`config.mk`:
```
export PLATFORM = asap7
export DESIGN_NAME = exe_issue
export DESIGN_NICKNAME = d
export VERILOG_FILES = /design/src/rtl/exe_issue.sv
export SDC_FILE = /design/constraint.sdc
export NUM_CORES = 1
export LEC_CHECK = 0
export ABC_CLOCK_PERIOD_IN_PS = 295
export BUFFER_PORTS_ARGS = -buffer_cell BUFx3_ASAP7_75t_R
export CAP_MARGIN = 20
export CELL_PAD_IN_SITES_DETAIL_PLACEMENT = 0
export CELL_PAD_IN_SITES_GLOBAL_PLACEMENT = 2
export CORE_MARGIN = 3
export CORE_UTILIZATION = 39
export CORNER = BC
export DETAILED_ROUTE_END_ITERATION = 8
export GPL_TIMING_DRIVEN = 0
export PLACE_DENSITY_LB_ADDON = 0.3
export SLEW_MARGIN = 0
export SYNTH_ARGS = -nofsm -noshare
export SYNTH_HDL_FRONTEND = slang
export SYNTH_SLANG_ARGS = --single-unit
```
`constraint.sdc`:
```
# times in ps, capacitances in fF
create_clock -name clk -period 295 [get_ports clk]
set_input_delay 0 -clock clk [delete_from_list [all_inputs] [get_ports clk]]
set_output_delay 0 -clock clk [all_outputs]
set_load 2 [all_outputs]
```
`src/rtl/exe_issue.sv`:
```
// exe_issue: request FIFO feeding a single-outstanding execution unit,
// with a WAIT timeout and a writeback slot held until accepted.
module exe_issue #(
  parameter int DEPTH   = 4,
  parameter int TIMEOUT = 16
) (
  input  logic        clk,
  input  logic        rst,
  input  logic        req_valid,
  output logic        req_ready,
  input  logic [3:0]  req_tag,
  input  logic [2:0]  req_op,
  input  logic [31:0] req_a,
  input  logic [31:0] req_b,
  output logic        exe_start,
  output logic [2:0]  exe_op,
  output logic [31:0] exe_a,
  output logic [31:0] exe_b,
  input  logic        exe_valid,
  input  logic [31:0] exe_result,
  output logic        wb_valid,
  input  logic        wb_ready,
  output logic [3:0]  wb_tag,
  output logic [31:0] wb_data,
  output logic        wb_err,
  output logic        busy
);
  localparam int AW = $clog2(DEPTH);
  localparam int CW = $clog2(TIMEOUT) + 1;
  localparam logic [CW-1:0] LAST = CW'(TIMEOUT - 1);
  typedef enum logic [1:0] {IDLE, ISSUE, WAIT, HOLD} state_t;
  state_t        r_state, w_next;
  logic [70:0]   r_mem [DEPTH];
  logic [AW:0]   r_wp, r_rp;
  logic [CW-1:0] r_cnt;
  logic [3:0]    r_tag;
  logic [2:0]    r_op;
  logic [31:0]   r_a, r_b, r_data;
  logic          r_err;
  logic [70:0]   w_head;
  logic          w_empty, w_full, w_push, w_pop, w_legal, w_last;
  assign w_head  = r_mem[r_rp[AW-1:0]];
  assign w_empty = r_wp == r_rp;
  assign w_full  = (r_wp[AW] != r_rp[AW]) && (r_wp[AW-1:0] == r_rp[AW-1:0]);
  assign w_push  = req_valid && !w_full;
  assign w_pop   = (r_state == IDLE) && !w_empty;
  assign w_legal = w_head[66:64] < 3'd2;
  assign w_last  = r_cnt == LAST;
  assign req_ready = !w_full;
  assign exe_start = r_state == ISSUE;
  assign exe_op    = r_op;
  assign exe_a     = r_a;
  assign exe_b     = r_b;
  assign wb_valid  = r_state == HOLD;
  assign wb_tag    = r_tag;
  assign wb_data   = r_data;
  assign wb_err    = r_err;
  assign busy      = (r_state != IDLE) || !w_empty;
  always_comb begin
    w_next = r_state;
    unique case (r_state)
      IDLE:  w_next = w_empty ? IDLE : (w_legal ? ISSUE : HOLD);
      ISSUE: w_next = WAIT;
      WAIT:  w_next = (exe_valid || w_last) ? HOLD : WAIT;
      HOLD:  w_next = wb_ready ? IDLE : HOLD;
    endcase
  end
  // Storage needs no reset: the pointers alone define occupancy.
  always_ff @(posedge clk)
    if (w_push) r_mem[r_wp[AW-1:0]] <= {req_tag, req_op, req_a, req_b};
  always_ff @(posedge clk or posedge rst) begin
    if (rst) begin
      r_state <= IDLE;
      r_wp    <= '0;
      r_rp    <= '0;
      r_cnt   <= '0;
      r_tag   <= '0;
      r_op    <= '0;
      r_a     <= '0;
      r_b     <= '0;
      r_data  <= '0;
      r_err   <= 1'b0;
    end else begin
      r_state <= w_next;
      r_wp    <= r_wp + (AW+1)'(w_push);
      r_rp    <= r_rp + (AW+1)'(w_pop);
      if (w_pop) begin
        {r_tag, r_op, r_a, r_b} <= w_head;
        r_err  <= !w_legal;
        r_data <= '0;
      end
      if (r_state == ISSUE) r_cnt <= '0;
      if (r_state == WAIT) begin
        r_cnt  <= r_cnt + CW'(1);
        r_data <= exe_valid ? exe_result : '0;
        r_err  <= !exe_valid;
      end
    end
  end
endmodule

```
`asap7_excerpts/config.mk`:
```
# From asap7/config.mk (excerpt)
# A value set with ?= is a default, which the design's own settings replace.
export DONT_USE_CELLS          = *x1p*_ASAP7* *xp*_ASAP7*
export DONT_USE_CELLS          += SDF* ICG*
export IO_PLACER_H             ?= M4
export IO_PLACER_V             ?= M5
export PLACE_DENSITY ?= 0.60
export MIN_ROUTING_LAYER       ?= M2
export MIN_CLK_ROUTING_LAYER   ?= M4
export MAX_ROUTING_LAYER       ?= M7
```
`asap7_excerpts/tech.lef`:
```
# From asap7/lef/asap7_tech_1x_201209.lef (excerpt)
LAYER M1
  TYPE ROUTING ;
  DIRECTION VERTICAL ;
  PITCH 0.036 ;
  WIDTH 0.018 ;
END M1
LAYER M2
  TYPE ROUTING ;
  DIRECTION HORIZONTAL ;
  WIDTH 0.018 ;
  PITCH 0.045 0.036 ;
END M2
LAYER M3
  TYPE ROUTING ;
  DIRECTION VERTICAL ;
  PITCH 0.036 ;
  WIDTH 0.018 ;
END M3
LAYER M4
  TYPE ROUTING ;
  DIRECTION HORIZONTAL ;
  PITCH 0.048 ;
  WIDTH 0.024 ;
END M4
LAYER M5
  TYPE ROUTING ;
  DIRECTION VERTICAL ;
  PITCH 0.048 ;
  WIDTH 0.024 ;
END M5
LAYER M6
  TYPE ROUTING ;
  DIRECTION HORIZONTAL ;
  PITCH 0.064 ;
  WIDTH 0.032 ;
END M6
LAYER M7
  TYPE ROUTING ;
  DIRECTION VERTICAL ;
  PITCH 0.064 ;
  WIDTH 0.032 ;
  TYPE ROUTING ;
  DIRECTION VERTICAL ;
END M7
# From asap7/lef/asap7sc7p5t_28_R_1x_220121a.lef (excerpt)
SITE asap7sc7p5t
  CLASS CORE ;
  SIZE 0.054 BY 0.270 ;
END asap7sc7p5t
```
`asap7_excerpts/setRC.tcl`:
```
# From asap7/setRC.tcl (excerpt)
# Resistance in kohm and capacitance in fF, per um of wire. Final timing uses extracted values instead.
set_layer_rc -layer M2 -resistance 4.62311E-02 -capacitance 1.84542E-01
set_layer_rc -layer M3 -resistance 3.63251E-02 -capacitance 1.53955E-01
set_layer_rc -layer M4 -resistance 2.03083E-02 -capacitance 1.89434E-01
set_layer_rc -layer M5 -resistance 1.93005E-02 -capacitance 1.71593E-01
set_layer_rc -layer M6 -resistance 1.18619E-02 -capacitance 1.76146E-01
set_layer_rc -layer M7 -resistance 1.25311E-02 -capacitance 1.47030E-01
set_wire_rc -signal -resistance 3.23151E-02 -capacitance 1.73323E-01
set_wire_rc -clock -resistance 5.13971E-02 -capacitance 1.44549E-01
```
`asap7_excerpts/cells.lib`:
```
/* Excerpt of the cell library that the flow read, with its values unchanged. It holds, for a
   selection of cell families, the type with the most total area after synthesis (run 1). Some cells
   of the worst setup path after synthesis (run 1) are included. Delay tables are given for some
   arcs of that path, cut to the rows and columns near its slews and loads. The other tables are
   samples, cut to their first index points. All files have the units and conditions of the first.
   Everything else is left out. */
/* asap7/lib/NLDM/asap7sc7p5t_AO_RVT_FF_nldm_211120.lib.gz */
library (asap7sc7p5t_AO_RVT_FF_nldm_211120) {
  delay_model : table_lookup;
  capacitive_load_unit (1,ff);
  leakage_power_unit : "1pW";
  time_unit : "1ps";
  voltage_unit : "1V";
  nom_temperature : 0;
  nom_voltage : 0.77;
  operating_conditions (PVT_0P77V_0C) {
    process : 1;
    temperature : 0;
    voltage : 0.77;
  }
  lu_table_template (delay_template_7x7_x1) {
    variable_1 : input_net_transition;
    variable_2 : total_output_net_capacitance;
  }
  cell (AO21x2_ASAP7_75t_R) {
    area : 0.10206;
    pin (Y) {
      direction : output;
      function : "(A1 * A2) + (B)";
      timing () {
        related_pin : "A2";
        timing_sense : positive_unate;
        timing_type : combinational;
        cell_rise (delay_template_7x7_x1) {
          index_1 ("10, 20, 40");
          index_2 ("1.44, 2.88, 5.76");
          values ( \
            "16.5757, 19.0694, 23.4483", \
            "19.1779, 21.6981, 26.057", \
            "22.9414, 25.502, 29.9545" \
          );
        }
      }
    }
    pin (A1) {
      direction : input;
      capacitance : 0.619635;
      rise_capacitance : 0.619635;
      fall_capacitance : 0.612907;
    }
    pin (A2) {
      direction : input;
      capacitance : 0.635558;
      rise_capacitance : 0.635482;
      fall_capacitance : 0.635558;
    }
    pin (B) {
      direction : input;
      capacitance : 0.635811;
      rise_capacitance : 0.628616;
      fall_capacitance : 0.635811;
    }
  }
}
/* asap7/lib/NLDM/asap7sc7p5t_INVBUF_RVT_FF_nldm_220122.lib.gz */
library (asap7sc7p5t_INVBUF_RVT_FF_nldm_211120) {
  lu_table_template (delay_template_7x7_x1) {
    variable_1 : input_net_transition;
    variable_2 : total_output_net_capacitance;
  }
  cell (BUFx4f_ASAP7_75t_R) {
    area : 0.11664;
    pin (Y) {
      direction : output;
      function : "A";
      timing () {
        related_pin : "A";
        timing_sense : positive_unate;
        timing_type : combinational;
        cell_rise (delay_template_7x7_x1) {
          index_1 ("10, 20, 40");
          index_2 ("2.88, 5.76, 11.52, 23.04");
          values ( \
            "13.8758, 16.171, 20.2855, 28.1012", \
            "16.5135, 18.815, 22.9114, 30.6994", \
            "20.0382, 22.4149, 26.6022, 34.4183" \
          );
        }
      }
    }
    pin (A) {
      direction : input;
      capacitance : 1.08995;
      rise_capacitance : 1.08995;
      fall_capacitance : 1.08939;
    }
  }
  cell (INVx1_ASAP7_75t_R) {
    area : 0.04374;
    leakage_power () {
      value : 32.6162;
    }
    pin (Y) {
      direction : output;
      function : "!A";
    }
    pin (A) {
      direction : input;
      capacitance : 0.683716;
      rise_capacitance : 0.683678;
      fall_capacitance : 0.683716;
    }
  }
}
/* asap7/lib/NLDM/asap7sc7p5t_OA_RVT_FF_nldm_211120.lib.gz */
library (asap7sc7p5t_OA_RVT_FF_nldm_211120) {
  lu_table_template (delay_template_7x7_x1) {
    variable_1 : input_net_transition;
    variable_2 : total_output_net_capacitance;
  }
  power_lut_template (power_template_7x7_x1) {
    variable_1 : input_transition_time;
    variable_2 : total_output_net_capacitance;
  }
  cell (OA21x2_ASAP7_75t_R) {
    area : 0.10206;
    leakage_power () {
      value : 118.393;
    }
    pin (Y) {
      direction : output;
      function : "(A1 * B) + (A2 * B)";
      internal_power () {
        related_pin : "B";
        when : "(!A1 * A2)";
        rise_power (power_template_7x7_x1) {
          index_1 ("5, 10, 20");
          index_2 ("1.44, 2.88");
          values ( \
            "0.2211, 0.231332", \
            "0.215092, 0.224645", \
            "0.210249, 0.217085" \
          );
        }
      }
    }
    pin (A1) {
      direction : input;
      capacitance : 0.618357;
      rise_capacitance : 0.61012;
      fall_capacitance : 0.618357;
    }
    pin (A2) {
      direction : input;
      capacitance : 0.64849;
      rise_capacitance : 0.64849;
      fall_capacitance : 0.648421;
    }
    pin (B) {
      direction : input;
      capacitance : 0.636321;
      rise_capacitance : 0.636321;
      fall_capacitance : 0.629252;
    }
  }
  cell (OA31x2_ASAP7_75t_R) {
    area : 0.2187;
    pin (Y) {
      direction : output;
      function : "(A1 * B1) + (A2 * B1) + (A3 * B1)";
      timing () {
        related_pin : "A3";
        timing_sense : positive_unate;
        timing_type : combinational;
        cell_rise (delay_template_7x7_x1) {
          index_1 ("10, 20, 40");
          index_2 ("1.44, 2.88");
          values ( \
            "19.6394, 22.3431", \
            "22.4587, 25.1474", \
            "26.8276, 29.5638" \
          );
        }
      }
    }
    pin (A1) {
      direction : input;
      capacitance : 0.976859;
      rise_capacitance : 0.958731;
      fall_capacitance : 0.976859;
    }
    pin (A2) {
      direction : input;
      capacitance : 0.981166;
      rise_capacitance : 0.965254;
      fall_capacitance : 0.981166;
    }
    pin (A3) {
      direction : input;
      capacitance : 1.15869;
      rise_capacitance : 1.15869;
      fall_capacitance : 1.1571;
    }
    pin (B1) {
      direction : input;
      capacitance : 0.556164;
      rise_capacitance : 0.556164;
      fall_capacitance : 0.54864;
    }
  }
}
/* asap7/lib/NLDM/asap7sc7p5t_SIMPLE_RVT_FF_nldm_211120.lib.gz */
library (asap7sc7p5t_SIMPLE_RVT_FF_nldm_250407) {
  lu_table_template (delay_template_7x7) {
    variable_1 : input_net_transition;
    variable_2 : total_output_net_capacitance;
  }
  cell (AND2x4_ASAP7_75t_R) {
    area : 0.1458;
    pin (Y) {
      direction : output;
      function : "(A * B)";
      timing () {
        related_pin : "A";
        timing_sense : positive_unate;
        timing_type : combinational;
        cell_rise (delay_template_7x7) {
          index_1 ("10, 20");
          index_2 ("2.88, 5.76, 11.52, 23.04");
          values ( \
            "15.1338, 17.6328, 21.9474, 29.8748", \
            "16.8354, 19.3491, 23.6948, 31.6259" \
          );
        }
      }
    }
    pin (A) {
      direction : input;
      capacitance : 1.12829;
      rise_capacitance : 1.12829;
      fall_capacitance : 1.10568;
    }
    pin (B) {
      direction : input;
      capacitance : 1.0873;
      rise_capacitance : 1.08537;
      fall_capacitance : 1.0873;
    }
  }
  cell (OR3x1_ASAP7_75t_R) {
    area : 0.08748;
    cell_leakage_power : 72.8067;
    leakage_power () {
      value : 72.8067;
    }
    pin (Y) {
      direction : output;
      function : "(A) + (B) + (C)";
    }
    pin (A) {
      direction : input;
      capacitance : 0.653695;
      rise_capacitance : 0.653695;
      fall_capacitance : 0.652467;
    }
    pin (B) {
      direction : input;
      capacitance : 0.613187;
      rise_capacitance : 0.60146;
      fall_capacitance : 0.613187;
    }
    pin (C) {
      direction : input;
      capacitance : 0.646268;
      rise_capacitance : 0.633163;
      fall_capacitance : 0.646268;
    }
  }
  cell (XOR2x2_ASAP7_75t_R) {
    area : 0.16038;
    pin (Y) {
      direction : output;
      function : "(A * !B) + (!A * B)";
      timing () {
        related_pin : "A";
        timing_sense : non_unate;
        timing_type : combinational;
        cell_rise (delay_template_7x7) {
          index_1 ("20, 40");
          index_2 ("2.88, 5.76");
          values ( \
            "30.1879, 34.6614", \
            "34.001, 38.463" \
          );
        }
      }
    }
    pin (A) {
      direction : input;
      capacitance : 0.995826;
      rise_capacitance : 0.918719;
      fall_capacitance : 0.995826;
    }
    pin (B) {
      direction : input;
      capacitance : 1.08174;
      rise_capacitance : 1.08174;
      fall_capacitance : 1.0752;
    }
  }
}
/* asap7/lib/NLDM/asap7sc7p5t_SEQ_RVT_FF_nldm_220123.lib */
library (asap7sc7p5t_SEQ_RVT_FF_nldm_220123) {
  lu_table_template (delay_template_7x7) {
    variable_1 : input_net_transition;
    variable_2 : total_output_net_capacitance;
  }
  power_lut_template (passive_power_template_7x1) {
    variable_1 : input_transition_time;
  }
  cell (DFFASRHQNx1_ASAP7_75t_R) {
    area : 0.37908;
    pin (QN) {
      direction : output;
      function : "IQN";
      timing () {
        related_pin : "CLK";
        timing_sense : non_unate;
        timing_type : rising_edge;
        cell_fall (delay_template_7x7) {
          index_1 ("5, 10");
          index_2 ("1.44, 2.88, 5.76");
          values ( \
            "40.4407, 46.7566, 56.3899", \
            "41.9779, 48.2945, 57.9249" \
          );
        }
      }
    }
    pin (CLK) {
      direction : input;
      capacitance : 0.503152;
      rise_capacitance : 0.503152;
      fall_capacitance : 0.502958;
    }
    pin (D) {
      direction : input;
      capacitance : 0.623429;
      rise_capacitance : 0.623429;
      fall_capacitance : 0.620511;
    }
    pin (RESETN) {
      direction : input;
      capacitance : 0.802909;
      rise_capacitance : 0.802909;
      fall_capacitance : 0.800303;
    }
    pin (SETN) {
      direction : input;
      capacitance : 1.16446;
      rise_capacitance : 1.16211;
      fall_capacitance : 1.16446;
    }
    ff (IQN,IQNN) {
      clear : "!SETN";
      clocked_on : "CLK";
      next_state : "!D";
      preset : "!RESETN";
    }
  }
  cell (DFFHQNx1_ASAP7_75t_R) {
    area : 0.2916;
    leakage_power () {
      value : 150.698;
    }
    pin (QN) {
      direction : output;
      function : "IQN";
    }
    pin (CLK) {
      direction : input;
      capacitance : 0.52201;
      rise_capacitance : 0.517449;
      fall_capacitance : 0.52201;
      internal_power () {
        when : "(!D * !QN)";
        fall_power (passive_power_template_7x1) {
          index_1 ("5, 10, 20");
          values ( \
            "0.729938, 0.724046, 0.718802" \
          );
        }
      }
    }
    pin (D) {
      direction : input;
      capacitance : 0.62135;
      rise_capacitance : 0.62135;
      fall_capacitance : 0.619256;
    }
    ff (IQN,IQNN) {
      clocked_on : "CLK";
      next_state : "!D";
    }
  }
}
```
======== Word level (Yosys, flattened, before mapping) ========
Memory sizes are Yosys's and may differ from the RTL's.
Index checks and enable logic that the tools add are counted.
word-level totals
  flip-flop bits (word level) ............. 117
  bits in writable memories ............... 284
  input port bits ......................... 108
  output and inout port bits .............. 108
  logic and storage cells ................. 49
  memories ................................ 1
memory list
  memory  words  bits a word  rd ports  clocked after Yosys merged registers in  wr ports  line  text
  r_mem   4      71           1         0                                        1         33    logic [70:0] r_mem [DEPTH];
cells by class
  add/sub/neg operators ................... 3
  order comparisons ....................... 1
  equality and inequality tests ........... 7
  mux-type cells .......................... 14
  reduce and logical (&&, ||, !) cells .... 13
operators with widths
  operator               count
  $mux W32               3
  $mux W5                2
  $pmux W2 S4            1
  $add A3 B1 Y3          2
  $mux W2                3
  $reduce_bool A2 Y1     3
  $add A5 B1 Y5 const B  1
  $eq A5 B4 Y1 const B   1
  $mux W1                5
  $eq A2 B2 Y1 const B   2
  $logic_not A1 Y1       4
  $eq A3 B3 Y1           1
  $logic_and A1 B1 Y1    3
  $lt A3 B2 Y1 const B   1
  $eq A2 B1 Y1 const B   1
  $eq A2 B2 Y1           1
  $logic_not A2 Y1       1
  $logic_or A1 B1 Y1     2
  $ne A1 B1 Y1           1

======== Depth between registers and ports, before layout ========
Gate-level depths: netlist (run 1).
  depth after elaboration ................. 6
  gate-level depth with buffers ........... 8
  gate-level depth less buffers ........... 4

======== Worst setup path before layout (run 1) ========
OpenSTA, ideal clock, no wires.
  kind .................................... register to register
  start ................................... reg r_wp[0]
  end ..................................... mem r_mem[2][60]
  setup time .............................. 15.0 ps
  arrival time ............................ 180.7 ps
  setup slack ............................. 99.3 ps
  stages on the path, launching flop included .. 7
  path buffers ............................ 2
  cell sequence ........................... DFFASRHQNx1 XOR2x2 OA31x2 BUFx3 AND2x4 BUFx4f AO21x2
on the way
  cells in the longest elaborated chain, start to end .. 6
ends and longest elaborated chain
  what                           line  text
  start, declared                34    logic [AW:0] r_wp, r_rp;
  start signal, assigned         85    r_wp <= r_wp + (AW+1)'(w_push);
  $eq A2 B2 Y1                   44    assign w_full = (r_wp[AW] != r_rp[AW]) && (r_wp[AW-1:0] == r_rp[AW-1:0]);
  $logic_and A1 B1 Y1            44
  $logic_not A1 Y1               45    assign w_push = req_valid && !w_full;
  $logic_and A1 B1 Y1            45
  $mux W1                        70    if (w_push) r_mem[r_wp[AW-1:0]] <= {req_tag, req_op, req_a, req_b};
  $mux W1 (implied by the code)  70
  end, declared                  33
Parallel ways exist; a longest one is shown, timed or not.

======== Worst setup path in the final report (run 1) ========
  start ................................... reg r_state[1]
  end ..................................... reg r_op[2], in the netlist exe_op[2]
on the way
  cells in the longest elaborated chain, start to end .. 2
ends and longest elaborated chain
  what                    line  text
  start, declared         32    state_t r_state, w_next;
  start signal, assigned  84    r_state <= w_next;
  $logic_not A2 Y1        46    assign w_pop = (r_state == IDLE) && !w_empty;
  $logic_and A1 B1 Y1     46
  end signal, assigned    88    {r_tag, r_op, r_a, r_b} <= w_head;
  end, declared           37    logic [2:0] r_op;
Every way passes these cells.
A chain may end at the register's enable or synchronous reset.

======== Cells and area after synthesis (run 1), for the excerpt's cell types ========
instances and area
  cell type         count  total area (um^2)
  DFFHQNx1          284    82.814
  DFFASRHQNx1       117    44.352
  OA21x2            214    21.841
  INVx1             332    14.522
  OR3x1             148    12.947
  BUFx4f            9      1.050
  AO21x2            10     1.021
  XOR2x2            3      0.481
  OA31x2            2      0.437
  AND2x4            1      0.146
  other types (21)  865    84.258
  all cells         1,985  263.869

======== Cell delays on the worst setup path before layout (run 1) ========
OpenSTA, ideal clock, no wires.
start of the path
  kind .................................... register to register
  launch clock arrival .................... 0.0 ps
arcs
  cell type    timing arc  edge in and out  input transition (ps)  fanout  output load (fF)  cell delay (ps)  arrival at the output (ps)
  DFFASRHQNx1  CLK to QN   rise to fall     0.0                    5       3.99              48.9             48.9
  XOR2x2       A to Y      fall to rise     32.1                   4       3.58              33.6             82.5
  OA31x2       A3 to Y     rise to rise     15.5                   2       1.34              21.0             103.5
  BUFx3        A to Y      rise to rise     9.5                    10      8.43              20.0             123.5
  AND2x4       A to Y      rise to rise     19.9                   8       9.72              22.3             145.8
  BUFx4f       A to Y      rise to rise     19.0                   10      6.35              19.0             164.8
  AO21x2       A2 to Y     rise to rise     12.9                   1       0.62              15.9             180.7
end of the path
  arrival time ............................ 180.7 ps
  required time ........................... 280.0 ps
  setup slack ............................. 99.3 ps

==> results of run 1 <==
## cells in the mapped netlist
cell type,n
AND2x2_ASAP7_75t_R,2
AND2x4_ASAP7_75t_R,1
AND3x1_ASAP7_75t_R,8
AO21x1_ASAP7_75t_R,138
AO21x2_ASAP7_75t_R,10
AO221x1_ASAP7_75t_R,1
AO22x1_ASAP7_75t_R,33
AO31x2_ASAP7_75t_R,2
AO32x1_ASAP7_75t_R,2
AOI21x1_ASAP7_75t_R,71
BUFx2_ASAP7_75t_R,120
BUFx3_ASAP7_75t_R,25
BUFx4f_ASAP7_75t_R,9
BUFx6f_ASAP7_75t_R,9
DFFASRHQNx1_ASAP7_75t_R,117
DFFHQNx1_ASAP7_75t_R,284
INVx1_ASAP7_75t_R,332
NAND2x1_ASAP7_75t_R,146
NOR2x1_ASAP7_75t_R,79
OA211x2_ASAP7_75t_R,143
OA21x2_ASAP7_75t_R,214
OA31x2_ASAP7_75t_R,2
OAI21x1_ASAP7_75t_R,3
OR2x2_ASAP7_75t_R,1
OR3x1_ASAP7_75t_R,148
OR4x1_ASAP7_75t_R,73
TIEHIx1_ASAP7_75t_R,1
XNOR2x1_ASAP7_75t_R,1
XNOR2x2_ASAP7_75t_R,6
XOR2x1_ASAP7_75t_R,1
XOR2x2_ASAP7_75t_R,3
## registers in the layout (all words and copies together) (netlist names)
register / flops
exe_a: 32
exe_b: 32
exe_op: 3
r_cnt: 5
r_mem: 284
r_rp: 3
r_state: 2
r_wp: 3
wb_data: 32
wb_err: 1
wb_tag: 4
## per-layer routing
| metal | vias to the layer above | global-route usage, % |
|---|---|---|
| M7 | - | 0 |
| M6 | 0 | 0 |
| M5 | 0 | 2.08 |
| M4 | 181 | 1.98 |
| M3 | 1094 | 17.2 |
| M2 | 12300 | 19.5 |
| M1 | 8544 | - |
## critical path, stage by stage, from the launching register on
cell	delay [ps]
DFFASRHQNx1_ASAP7_75t_R	39
BUFx2_ASAP7_75t_R	25
NAND2x1_ASAP7_75t_R	23
AO31x2_ASAP7_75t_R	25
BUFx2_ASAP7_75t_R	29
BUFx2_ASAP7_75t_R	32
OR3x1_ASAP7_75t_R	19
OA21x2_ASAP7_75t_R	17
## placed cells by master, fill, tap and decap left out, types with 79 or more instances in the layout
cell type                count
DFFASRHQNx1_ASAP7_75t_R    117
TIEHIx1_ASAP7_75t_R        117
OA21x2_ASAP7_75t_R         214
DFFHQNx1_ASAP7_75t_R       284
NAND2x1_ASAP7_75t_R        146
INVx1_ASAP7_75t_R          331
OR3x1_ASAP7_75t_R          148
BUFx2_ASAP7_75t_R          806
OA211x2_ASAP7_75t_R        143
NOR2x1_ASAP7_75t_R          79
AO21x1_ASAP7_75t_R         138
BUFx3_ASAP7_75t_R          240
## report_power, final
part           internal, mW  total, mW  switching [mW]
Sequential             3.88       4.46           0.580
Combinational          3.34       6.45            3.11
Clock                 0.821       1.57           0.752
## metrics by stage
step | std cells | setup slack, ps | area, µm² | hold WS [ps] | TNS, ps
after CTS | 3119 | 59.5 | 343 | -59.6 | 0
after global routing | 3281 | 52.9 | 354 | 0.812 | 0
final | 3281 | 61.2 | 354 | 3.28 | 0
after floorplan | 2101 | 78.3 | 269 | 1.95 | 0
after global placement | 2554 | -18.2 | 295 | 12.7 | -525
after detailed placement | 2556 | 68.7 | 295 | 12.3 | 0
## area by class of cell
type                       instances  area [µm²]  share of cell area, %
multi-input combinational       1088         109                   30.7
sequential                       401         127                   35.9
buffer                           163        13.3                   3.75
clock inverter                     8       0.671                  0.189
timing repair buffer             900        69.2                   19.5
tie                              117        5.12                   1.44
clock buffer                      34        8.54                   2.41
tap                              238        6.94                   1.96
inverter                         332        14.6                   4.11
## logic make-up (layout without fill, tap and decap cells)
kind of cell / Yosys count / count (layout)
AO/OA/AOI/OAI: 619 / 619
XOR/XNOR: 11 / 11
buffers and inverters: 495 / 1437
flip-flops: 401 / 401
other: 1 / 117
AND/OR/NAND/NOR: 458 / 458
## worst max path at each step
| stage | slack, ps | cells after the start | startpoint | endpoint |
|---|---|---|---|---|
| 2_1_floorplan | 78 | 1 | rst | exe_a[0] |
| 3_3_place_gp | -18 | 2 | rst | exe_a[27] |
| 3_5_place_dp | 69 | 6 | r_wp[0] | wb_tag[1] |
| 4_1_cts | 59 | 5 | r_wp[0] | busy |
| 5_1_grt | 53 | 6 | r_wp[0] | exe_a[22] |
| 6_report | 61 | 7 | r_state[1] | exe_op[2] |
==> impl_metrics.env, run 1 <==
export IMPL_numCtsBuffers=23
export IMPL_power_density_nw_per_um2=35200
export IMPL_hold_violations=0
export IMPL_die_height_um=32.0
export IMPL_post_cts_repair_setup_buffers=0
export IMPL_yosysWarnings=1
export IMPL_post_cts_hold_buffer_count=521
export IMPL_whs_path_depth=7
export IMPL_rsz0062_at_grt="no"
export IMPL_synth_adder_area_share_pct=0
export IMPL_holdPathEnd="r_mem[2][48]"
export IMPL_finClkSkew_ps=7.99
export IMPL_tritoncts="built"
export IMPL_power_ir_vdd_worst_mv=10.1
export IMPL_worst_r2r_startpoint="r_state[1]"
export IMPL_maxCapViolCount=0
export IMPL_detail_route_antenna_nets=0
export IMPL_highest_layer="M5"
export IMPL_largest_area_contributor_in_the_synthesized_netlist="DFFHQNx1_ASAP7_75t_R"
export IMPL_syn_mean_instance_area_um2=0.133
export IMPL_path_clk_slew_ps=16
export IMPL_flow_area_growth_from_synthesis_pct=34.3
export IMPL_worst_slew_margin_rel_pct=55.8
export IMPL_regToRegEndpoint="exe_op[2]"
export IMPL_slew_violations=0
export IMPL_post_synth_xor_area_fraction_pct=0.680
export IMPL_synth_largest_type_area_fraction_pct=31.4
export IMPL_design_die_area_um2=1020
export IMPL_worst_setup_path_end_kind="flip-flop"
export IMPL_finalPower_mw=12.5
export IMPL_die_w_um=32.0
export IMPL_floorplan_initialDensity_pct=39.6
export IMPL_power_leakage_nw=198
export IMPL_clkLatencyLatePin_ps=74
export IMPL_avgRoutedWirePerCell_um=2.35
export IMPL_synth_simple_area_share_pct=15.6
export IMPL_cell_row_count=95
export IMPL_criticalPathCategory="reg -> reg"
export IMPL_first_pass_iters=4
export IMPL_r2r_cells=7
export IMPL_filler_cell_count=3472
export IMPL_final_min_clock_period_ps=234
export IMPL_num_nets_final=3134
export IMPL_initialDrtViolationCount=410
export IMPL_io_buffers=215
export IMPL_m3_wirelength_um=3760
export IMPL_num_vias=22100
export IMPL_post_synth_num_cell_types=31
export IMPL_first_global_vias=19800
export IMPL_global_route_wire_length_before_repair_um=11100
export IMPL_synth_yosys_seq_area_share_pct=48.2
export IMPL_critPathMaxFanout=10
export IMPL_drt_drc_violations_left=0
export IMPL_grt_usage_pct=8.41
export IMPL_run_status="complete, no violations"
export IMPL_critPathArrivalTime_ps=289
export IMPL_grt_ovfl_total=0
export IMPL_syn_cell_area_um2=264
export IMPL_min_path_type="in -> reg"
export IMPL_synth_seq_cells=401
export IMPL_crit_path_start_kind="flip-flop"
export IMPL_cts_htree_levels=1
export IMPL_cp_data_required_time_ps=350
export IMPL_globalplace_congestion=0.571
export IMPL_compound_gate_fraction_of_synth_area_pct=25.0
export IMPL_cts_sinks=401
export IMPL_synth_comb_area_leader="compound AO/OA/AOI/OAI gates"
export IMPL_clockBufferDepth=3
export IMPL_r2r_setup_slk_ps=61
export IMPL_netlist_instances=1985
export IMPL_min_delay_start="req_a[16]"
export IMPL_cts_repair_resize_count=0
export IMPL_finalSetupViolCount=0
export IMPL_diodes=0
export IMPL_routed_wl_m4_um=603
export IMPL_timing_final_crit_share_pct=79.3
export IMPL_fraction_of_the_core_area_covered_by_cells_at_the_end_of_the_flow_pct=53.2
export IMPL_worstMarginPinSlew_ps=142
export IMPL_place_detailed_hpwl_um=5130
export IMPL_clk_root_buffer_cell="BUFx8_ASAP7_75t_R"
export IMPL_ys_top_cells_by_area="DFFHQNx1_ASAP7_75t_R (31%), DFFASRHQNx1_ASAP7_75t_R (17%), OA21x2_ASAP7_75t_R (8.3%)"
export IMPL_pin_count=216
export IMPL_m2Wirelength_um=3070
export IMPL_grt_start_max_net_pins=49
export IMPL_finalWirelength_um=7720
export IMPL_post_route_cells_drive_above_1_share_pct=49.0
export IMPL_vias_per_cell=6.73
export IMPL_fmax_ghz=4.28
export IMPL_core_area_um2=666
(Power assumes the default switching activity.)
==> run 2: changes to the inputs <==
--- a/config.mk
+++ b/config.mk
@@ -5,13 +5,13 @@
 export SDC_FILE = /design/constraint.sdc
 export NUM_CORES = 1
 export LEC_CHECK = 0
-export ABC_CLOCK_PERIOD_IN_PS = 295
+export ABC_CLOCK_PERIOD_IN_PS = 190
 export BUFFER_PORTS_ARGS = -buffer_cell BUFx3_ASAP7_75t_R
 export CAP_MARGIN = 20
 export CELL_PAD_IN_SITES_DETAIL_PLACEMENT = 0
 export CELL_PAD_IN_SITES_GLOBAL_PLACEMENT = 2
 export CORE_MARGIN = 3
-export CORE_UTILIZATION = 39
+export CORE_UTILIZATION = 36
 export CORNER = BC
 export DETAILED_ROUTE_END_ITERATION = 8
 export GPL_TIMING_DRIVEN = 0
==> constraint.sdc (replaced) <==
# times in ps, capacitances in fF
create_clock -name clk -period 190 [get_ports clk]
set_input_delay 0 -clock clk [delete_from_list [all_inputs] [get_ports clk]]
set_output_delay 0 -clock clk [all_outputs]
set_load 2 [all_outputs]
==> impl_metrics.env, run 2 (synthesis gave the netlist of run 1 again) <==
export IMPL_critPathArrivalTime_ps=285
export IMPL_crit_path_start="r_wp[0]"
export IMPL_grt_start_max_net_pins=44
export IMPL_cts_sinks=401
export IMPL_power_density_nw_per_um2=55300
export IMPL_violations="setup timing"
export IMPL_worst_setup_path_end_kind="flip-flop"
export IMPL_numCtsBuffers=23
export IMPL_grt_ovfl_total=0
export IMPL_hold_worst_slack_ps=2.15
export IMPL_post_route_cells_drive_above_1_share_pct=49.8
export IMPL_num_vias=22400
export IMPL_clk_root_buffer_cell="BUFx8_ASAP7_75t_R"
export IMPL_vias_per_cell=6.75
export IMPL_power_ir_vdd_worst_mv=19.5
export IMPL_tritoncts="built"
export IMPL_routed_wl_m4_um=658
export IMPL_cell_row_count=99
export IMPL_worstMarginPinSlew_ps=165
export IMPL_drt_drc_violations_left=0
export IMPL_floorplan_initialDensity_pct=36.6
export IMPL_dpl_cell_area_um2=296
export IMPL_timing_final_crit_share_pct=116
export IMPL_regToRegEndpoint="r_mem[3][70]"
export IMPL_global_route_wire_length_before_repair_um=11800
export IMPL_diodes=0
export IMPL_final_min_clock_period_ps=221
export IMPL_m3_wirelength_um=4070
export IMPL_finalPower_mw=20.6
export IMPL_run_status="finished with violations"
export IMPL_rsz0062_at_grt="yes"
export IMPL_m2Wirelength_um=3290
export IMPL_core_area_um2=722
export IMPL_slew_violations=0
export IMPL_clkLatencyLatePin_ps=74
export IMPL_criticalPathCategory="reg -> reg"
export IMPL_maxCapViolCount=0
export IMPL_fmax_ghz=4.53
export IMPL_r2r_cells=8
export IMPL_design_die_area_um2=1090
export IMPL_most_common_layout_cells="BUFx2_ASAP7_75t_R (680), INVx1_ASAP7_75t_R (333), DFFHQNx1_ASAP7_75t_R (284)"
export IMPL_path_clk_slew_ps=16
export IMPL_place_ws_ps=-39.8
export IMPL_clockBufferDepth=3
export IMPL_first_pass_iters=4
export IMPL_place_detailed_hpwl_um=5240
export IMPL_layout_commonest_cell="BUFx2_ASAP7_75t_R"
export IMPL_initialDrtViolationCount=442
export IMPL_first_global_vias=20200
export IMPL_worst_setup_path_endpoint="r_mem[3][70]"
export IMPL_avgRoutedWirePerCell_um=2.50
export IMPL_finalWirelength_um=8310
export IMPL_r2r_setup_slk_ps=-31
export IMPL_hold_violations=0
export IMPL_cts_htree_levels=1
export IMPL_io_buffers=215
export IMPL_num_nets_final=3161
export IMPL_detail_route_antenna_nets=0
export IMPL_min_path_type="in -> reg"
export IMPL_worst_slew_margin_rel_pct=48.5
export IMPL_finClkSkew_ps=7.52
export IMPL_totalNegativeSetupSlack_ps=-7802
export IMPL_finalSetupViolCount=396
export IMPL_die_height_um=33.1
export IMPL_crit_path_start_kind="flip-flop"
export IMPL_flow_area_growth_from_synthesis_pct=41.2
export IMPL_fin_area_um2=372
export IMPL_critPathMaxFanout=6
export IMPL_cp_data_required_time_ps=254
export IMPL_globalplace_congestion=0.552
export IMPL_pin_count=216
export IMPL_grt_usage_pct=8.44
export IMPL_largest_register_ffs=284
export IMPL_post_route_worst_setup_slack_ps=-30.7
export IMPL_die_w_um=33.1
export IMPL_power_leakage_nw=223
export IMPL_worst_r2r_startpoint="r_wp[0]"
export IMPL_whs_path_depth=7
[run 2: power by group]
| part | total, mW | internal (mW) | switching (mW) |
|---|---|---|---|
| Combinational | 11.1 | 5.94 | 5.11 |
| Clock | 2.64 | 1.47 | 1.17 |
| Sequential | 6.93 | 6.02 | 0.902 |
[run 2: layer usage]
layer	track usage [%]	vias up	part of all wire, %
M3	17.6	1103	49
M7	0	-	0
M2	19.2	12500	40
M4	2.05	171	7.9
M5	1.93	0	3.5
M1	-	8599	-
M6	0	0	0
[run 2: worst min path at each step]
stage                   start      endpoint  slack, ps
6_report            req_a[30]  r_mem[0][62]          2
5_1_grt             req_a[28]  r_mem[0][60]        0.5
4_1_cts        exe_result[30]   wb_data[30]        -44
3_5_place_dp              rst     exe_b[18]         12
3_3_place_gp   exe_result[21]   wb_data[21]         13
2_1_floorplan   exe_result[0]    wb_data[0]          2
[run 2: what timing repair did]
item	4_1_cts	5_1_grt
cloned	27	15
hold buffers	538	72
endpoints found under the hold margin	397	19
setup buffers	44	22
setup endpoints to repair	397	399
pin swaps	62	53
gates resized for setup	211	102
[run 2: final cells by class]
| cell class | instances | area [µm²] |
|---|---|---|
| repair buffers | 930 | 77.4 |
| inverters | 332 | 14.6 |
| flip-flops and latches | 401 | 127 |
| multi-input cells | 1091 | 110 |
| tie cells | 117 | 5.12 |
| clock inverters | 7 | 0.437 |
| well taps | 248 | 7.23 |
| clock buffers | 34 | 9.71 |
| fillers | 3718 | 349 |
| plain buffers | 157 | 21.1 |
[run 2: per-stage QoR]
step	instances	util (%)
after floorplan	2101	-
after global placement	2564	40.9
after detailed placement	2566	41.0
after CTS	3213	49.9
after global routing	3317	51.6
final	3317	51.6
[run 2: worst max-delay path, stage by stage (launching register included)]
cell and delay [ps]:
DFFASRHQNx1_ASAP7_75t_R 47, BUFx3_ASAP7_75t_R 19, XNOR2x2_ASAP7_75t_R 27, AO31x2_ASAP7_75t_R 28, BUFx6f_ASAP7_75t_R 20, BUFx12f_ASAP7_75t_R 13, BUFx12f_ASAP7_75t_R 15, OR4x1_ASAP7_75t_R 26
OA21x2_ASAP7_75t_R 13
==> run 3: changes to the inputs <==
--- a/config.mk
+++ b/config.mk
@@ -5,16 +5,17 @@
 export SDC_FILE = /design/constraint.sdc
 export NUM_CORES = 1
 export LEC_CHECK = 0
-export ABC_CLOCK_PERIOD_IN_PS = 190
+export ABC_CLOCK_PERIOD_IN_PS = 230
 export BUFFER_PORTS_ARGS = -buffer_cell BUFx3_ASAP7_75t_R
 export CAP_MARGIN = 20
 export CELL_PAD_IN_SITES_DETAIL_PLACEMENT = 0
 export CELL_PAD_IN_SITES_GLOBAL_PLACEMENT = 2
 export CORE_MARGIN = 3
-export CORE_UTILIZATION = 36
+export CORE_UTILIZATION = 39
 export CORNER = BC
 export DETAILED_ROUTE_END_ITERATION = 8
 export GPL_TIMING_DRIVEN = 0
+export HOLD_SLACK_MARGIN = 6.0
 export PLACE_DENSITY_LB_ADDON = 0.3
 export SLEW_MARGIN = 0
 export SYNTH_ARGS = -nofsm -noshare
==> constraint.sdc (replaced) <==
# times in ps, capacitances in fF
create_clock -name clk -period 230 [get_ports clk]
set_input_delay 0 -clock clk [delete_from_list [all_inputs] [get_ports clk]]
set_output_delay 0 -clock clk [all_outputs]
set_load 2 [all_outputs]
==> impl_metrics.env, run 3 (synthesis gave the netlist of run 1 again) <==
export IMPL_diodes=0
export IMPL_detail_route_antenna_nets=0
export IMPL_first_pass_iters=4
export IMPL_num_nets_final=3117
export IMPL_power_ir_vdd_worst_mv=13.0
export IMPL_die_w_um=32.0
export IMPL_globalplace_congestion=0.571
export IMPL_finalSetupViolCount=0
export IMPL_design_die_area_um2=1020
export IMPL_critPathArrivalTime_ps=293
export IMPL_final_min_clock_period_ps=225
export IMPL_path_clk_slew_ps=17
export IMPL_global_route_wire_length_before_repair_um=11200
export IMPL_finalPower_mw=15.7
export IMPL_clkLatencyLatePin_ps=74
export IMPL_worstMarginPinSlew_ps=140
export IMPL_run_status="complete, no violations"
export IMPL_floorplan_initialDensity_pct=39.6
export IMPL_grt_usage_pct=8.45
export IMPL_die_height_um=32.0
export IMPL_power_leakage_nw=198
export IMPL_io_buffers=215
export IMPL_grt_start_max_net_pins=49
export IMPL_critPathMaxFanout=10
export IMPL_clk_root_buffer_cell="BUFx8_ASAP7_75t_R"
export IMPL_initialDrtViolationCount=360
export IMPL_vias_per_cell=6.76
export IMPL_finClkSkew_ps=7.74
export IMPL_numCtsBuffers=23
export IMPL_maxCapViolCount=0
export IMPL_drt_drc_violations_left=0
export IMPL_worst_setup_path_end_kind="flip-flop"
export IMPL_timing_final_crit_share_pct=97.7
export IMPL_post_layout_nonfiller_instances=3264
export IMPL_totalNegativeSetupSlack_ps=0
export IMPL_cts_sinks=401
export IMPL_first_global_vias=19900
export IMPL_rsz0062_at_grt="yes"
export IMPL_avgRoutedWirePerCell_um=2.38
export IMPL_criticalPathCategory="reg -> reg"
export IMPL_power_density_nw_per_um2=44500
export IMPL_cp_data_required_time_ps=298
export IMPL_post_route_cells_drive_above_1_share_pct=48.8
export IMPL_core_area_um2=666
export IMPL_dpl_cell_count=2556
export IMPL_most_common_layout_cells="BUFx2_ASAP7_75t_R (787), INVx1_ASAP7_75t_R (331), DFFHQNx1_ASAP7_75t_R (284)"
export IMPL_place_detailed_hpwl_um=5130
export IMPL_hold_violations=0
export IMPL_cell_row_count=95
export IMPL_layout_commonest_cell="BUFx2_ASAP7_75t_R"
export IMPL_worst_slew_margin_rel_pct=56.2
export IMPL_largest_register_ffs=284
export IMPL_clockBufferDepth=3
export IMPL_crit_path_start_kind="flip-flop"
export IMPL_hold_worst_slack_ps=6.80
export IMPL_cts_htree_levels=1
export IMPL_slew_violations=0
export IMPL_fmax_ghz=4.45
export IMPL_finalWirelength_um=7760
export IMPL_min_path_type="in -> reg"
export IMPL_flow_area_growth_from_synthesis_pct=33.9
export IMPL_tritoncts="built"
export IMPL_grt_ovfl_total=0
export IMPL_num_vias=22100
export IMPL_pin_count=216
export IMPL_fraction_of_the_core_area_covered_by_cells_at_the_end_of_the_flow_pct=53.0
-- run 3: changes by cell type in the layout (fill, tap and decap cells not counted), moves of 8 or more --
cell,previous run,this run
BUFx6f_ASAP7_75t_R,75,12
BUFx3_ASAP7_75t_R,276,241
AO22x1_ASAP7_75t_R,25,33
AO22x2_ASAP7_75t_R,8,0
BUFx12f_ASAP7_75t_R,47,0
BUFx2_ASAP7_75t_R,680,787
-- run 3: per-stage QoR --
stage	setup WS [ps]	instance area, µm²
3_5_place_dp	3.69	295
3_3_place_gp	-83.2	295
4_1_cts	0.200	343
6_report	5.29	353
5_1_grt	-3.95	353
2_1_floorplan	13.3	269
-- run 3: final cells by class --
cell class | instances | area (µm²)
clock buffer | 34 | 8.54
clock inverter | 8 | 0.671
tie | 117 | 5.12
multi-input combinational | 1088 | 109
buffer | 162 | 13.4
sequential | 401 | 127
timing repair buffer | 884 | 68.1
tap | 238 | 6.94
inverter | 332 | 14.6
fill | 3463 | 313
-- run 3: worst paths after layout --
kind,startpoint,endpoint,slack (ps),cells after the start
min in group asynchronous,rst,wb_data[27],13,8
setup / recovery,r_wp[0],r_mem[3][15],5,6
hold reg to reg,r_mem[2][52],r_mem[2][52],46,2
max in group asynchronous,rst,exe_a[29],113,9
setup reg to reg,r_wp[0],r_mem[3][15],5,6
hold / removal,exe_result[8],wb_data[8],7,8
-- run 3: where the power goes --
group          switching, mW  internal [mW]
clock network          0.966           1.05
registers              0.747           4.98
logic                   3.92           4.05
-- run 3: worst max-delay path, cell delays in order (launching register included) --
cell                     delay, ps
DFFASRHQNx1_ASAP7_75t_R         54
XNOR2x2_ASAP7_75t_R             33
AO31x2_ASAP7_75t_R              28
BUFx4f_ASAP7_75t_R              26
BUFx3_ASAP7_75t_R               23
OR4x1_ASAP7_75t_R               30
OA21x2_ASAP7_75t_R              14
-- run 3: metal layers --
layer,track usage [%],routed length (µm)
M6,0,0
M7,0,0
M2,19.5,3100
M5,1.90,274
M4,1.97,583
M3,17.5,3810
-- run 3: what timing repair did --
action,CTS,global route
setup buffers,1,0
pin swaps,2,3
hold buffers,524,142
hold endpoints to repair,438,30
gates resized for setup,1,8
setup endpoints to repair,36,122
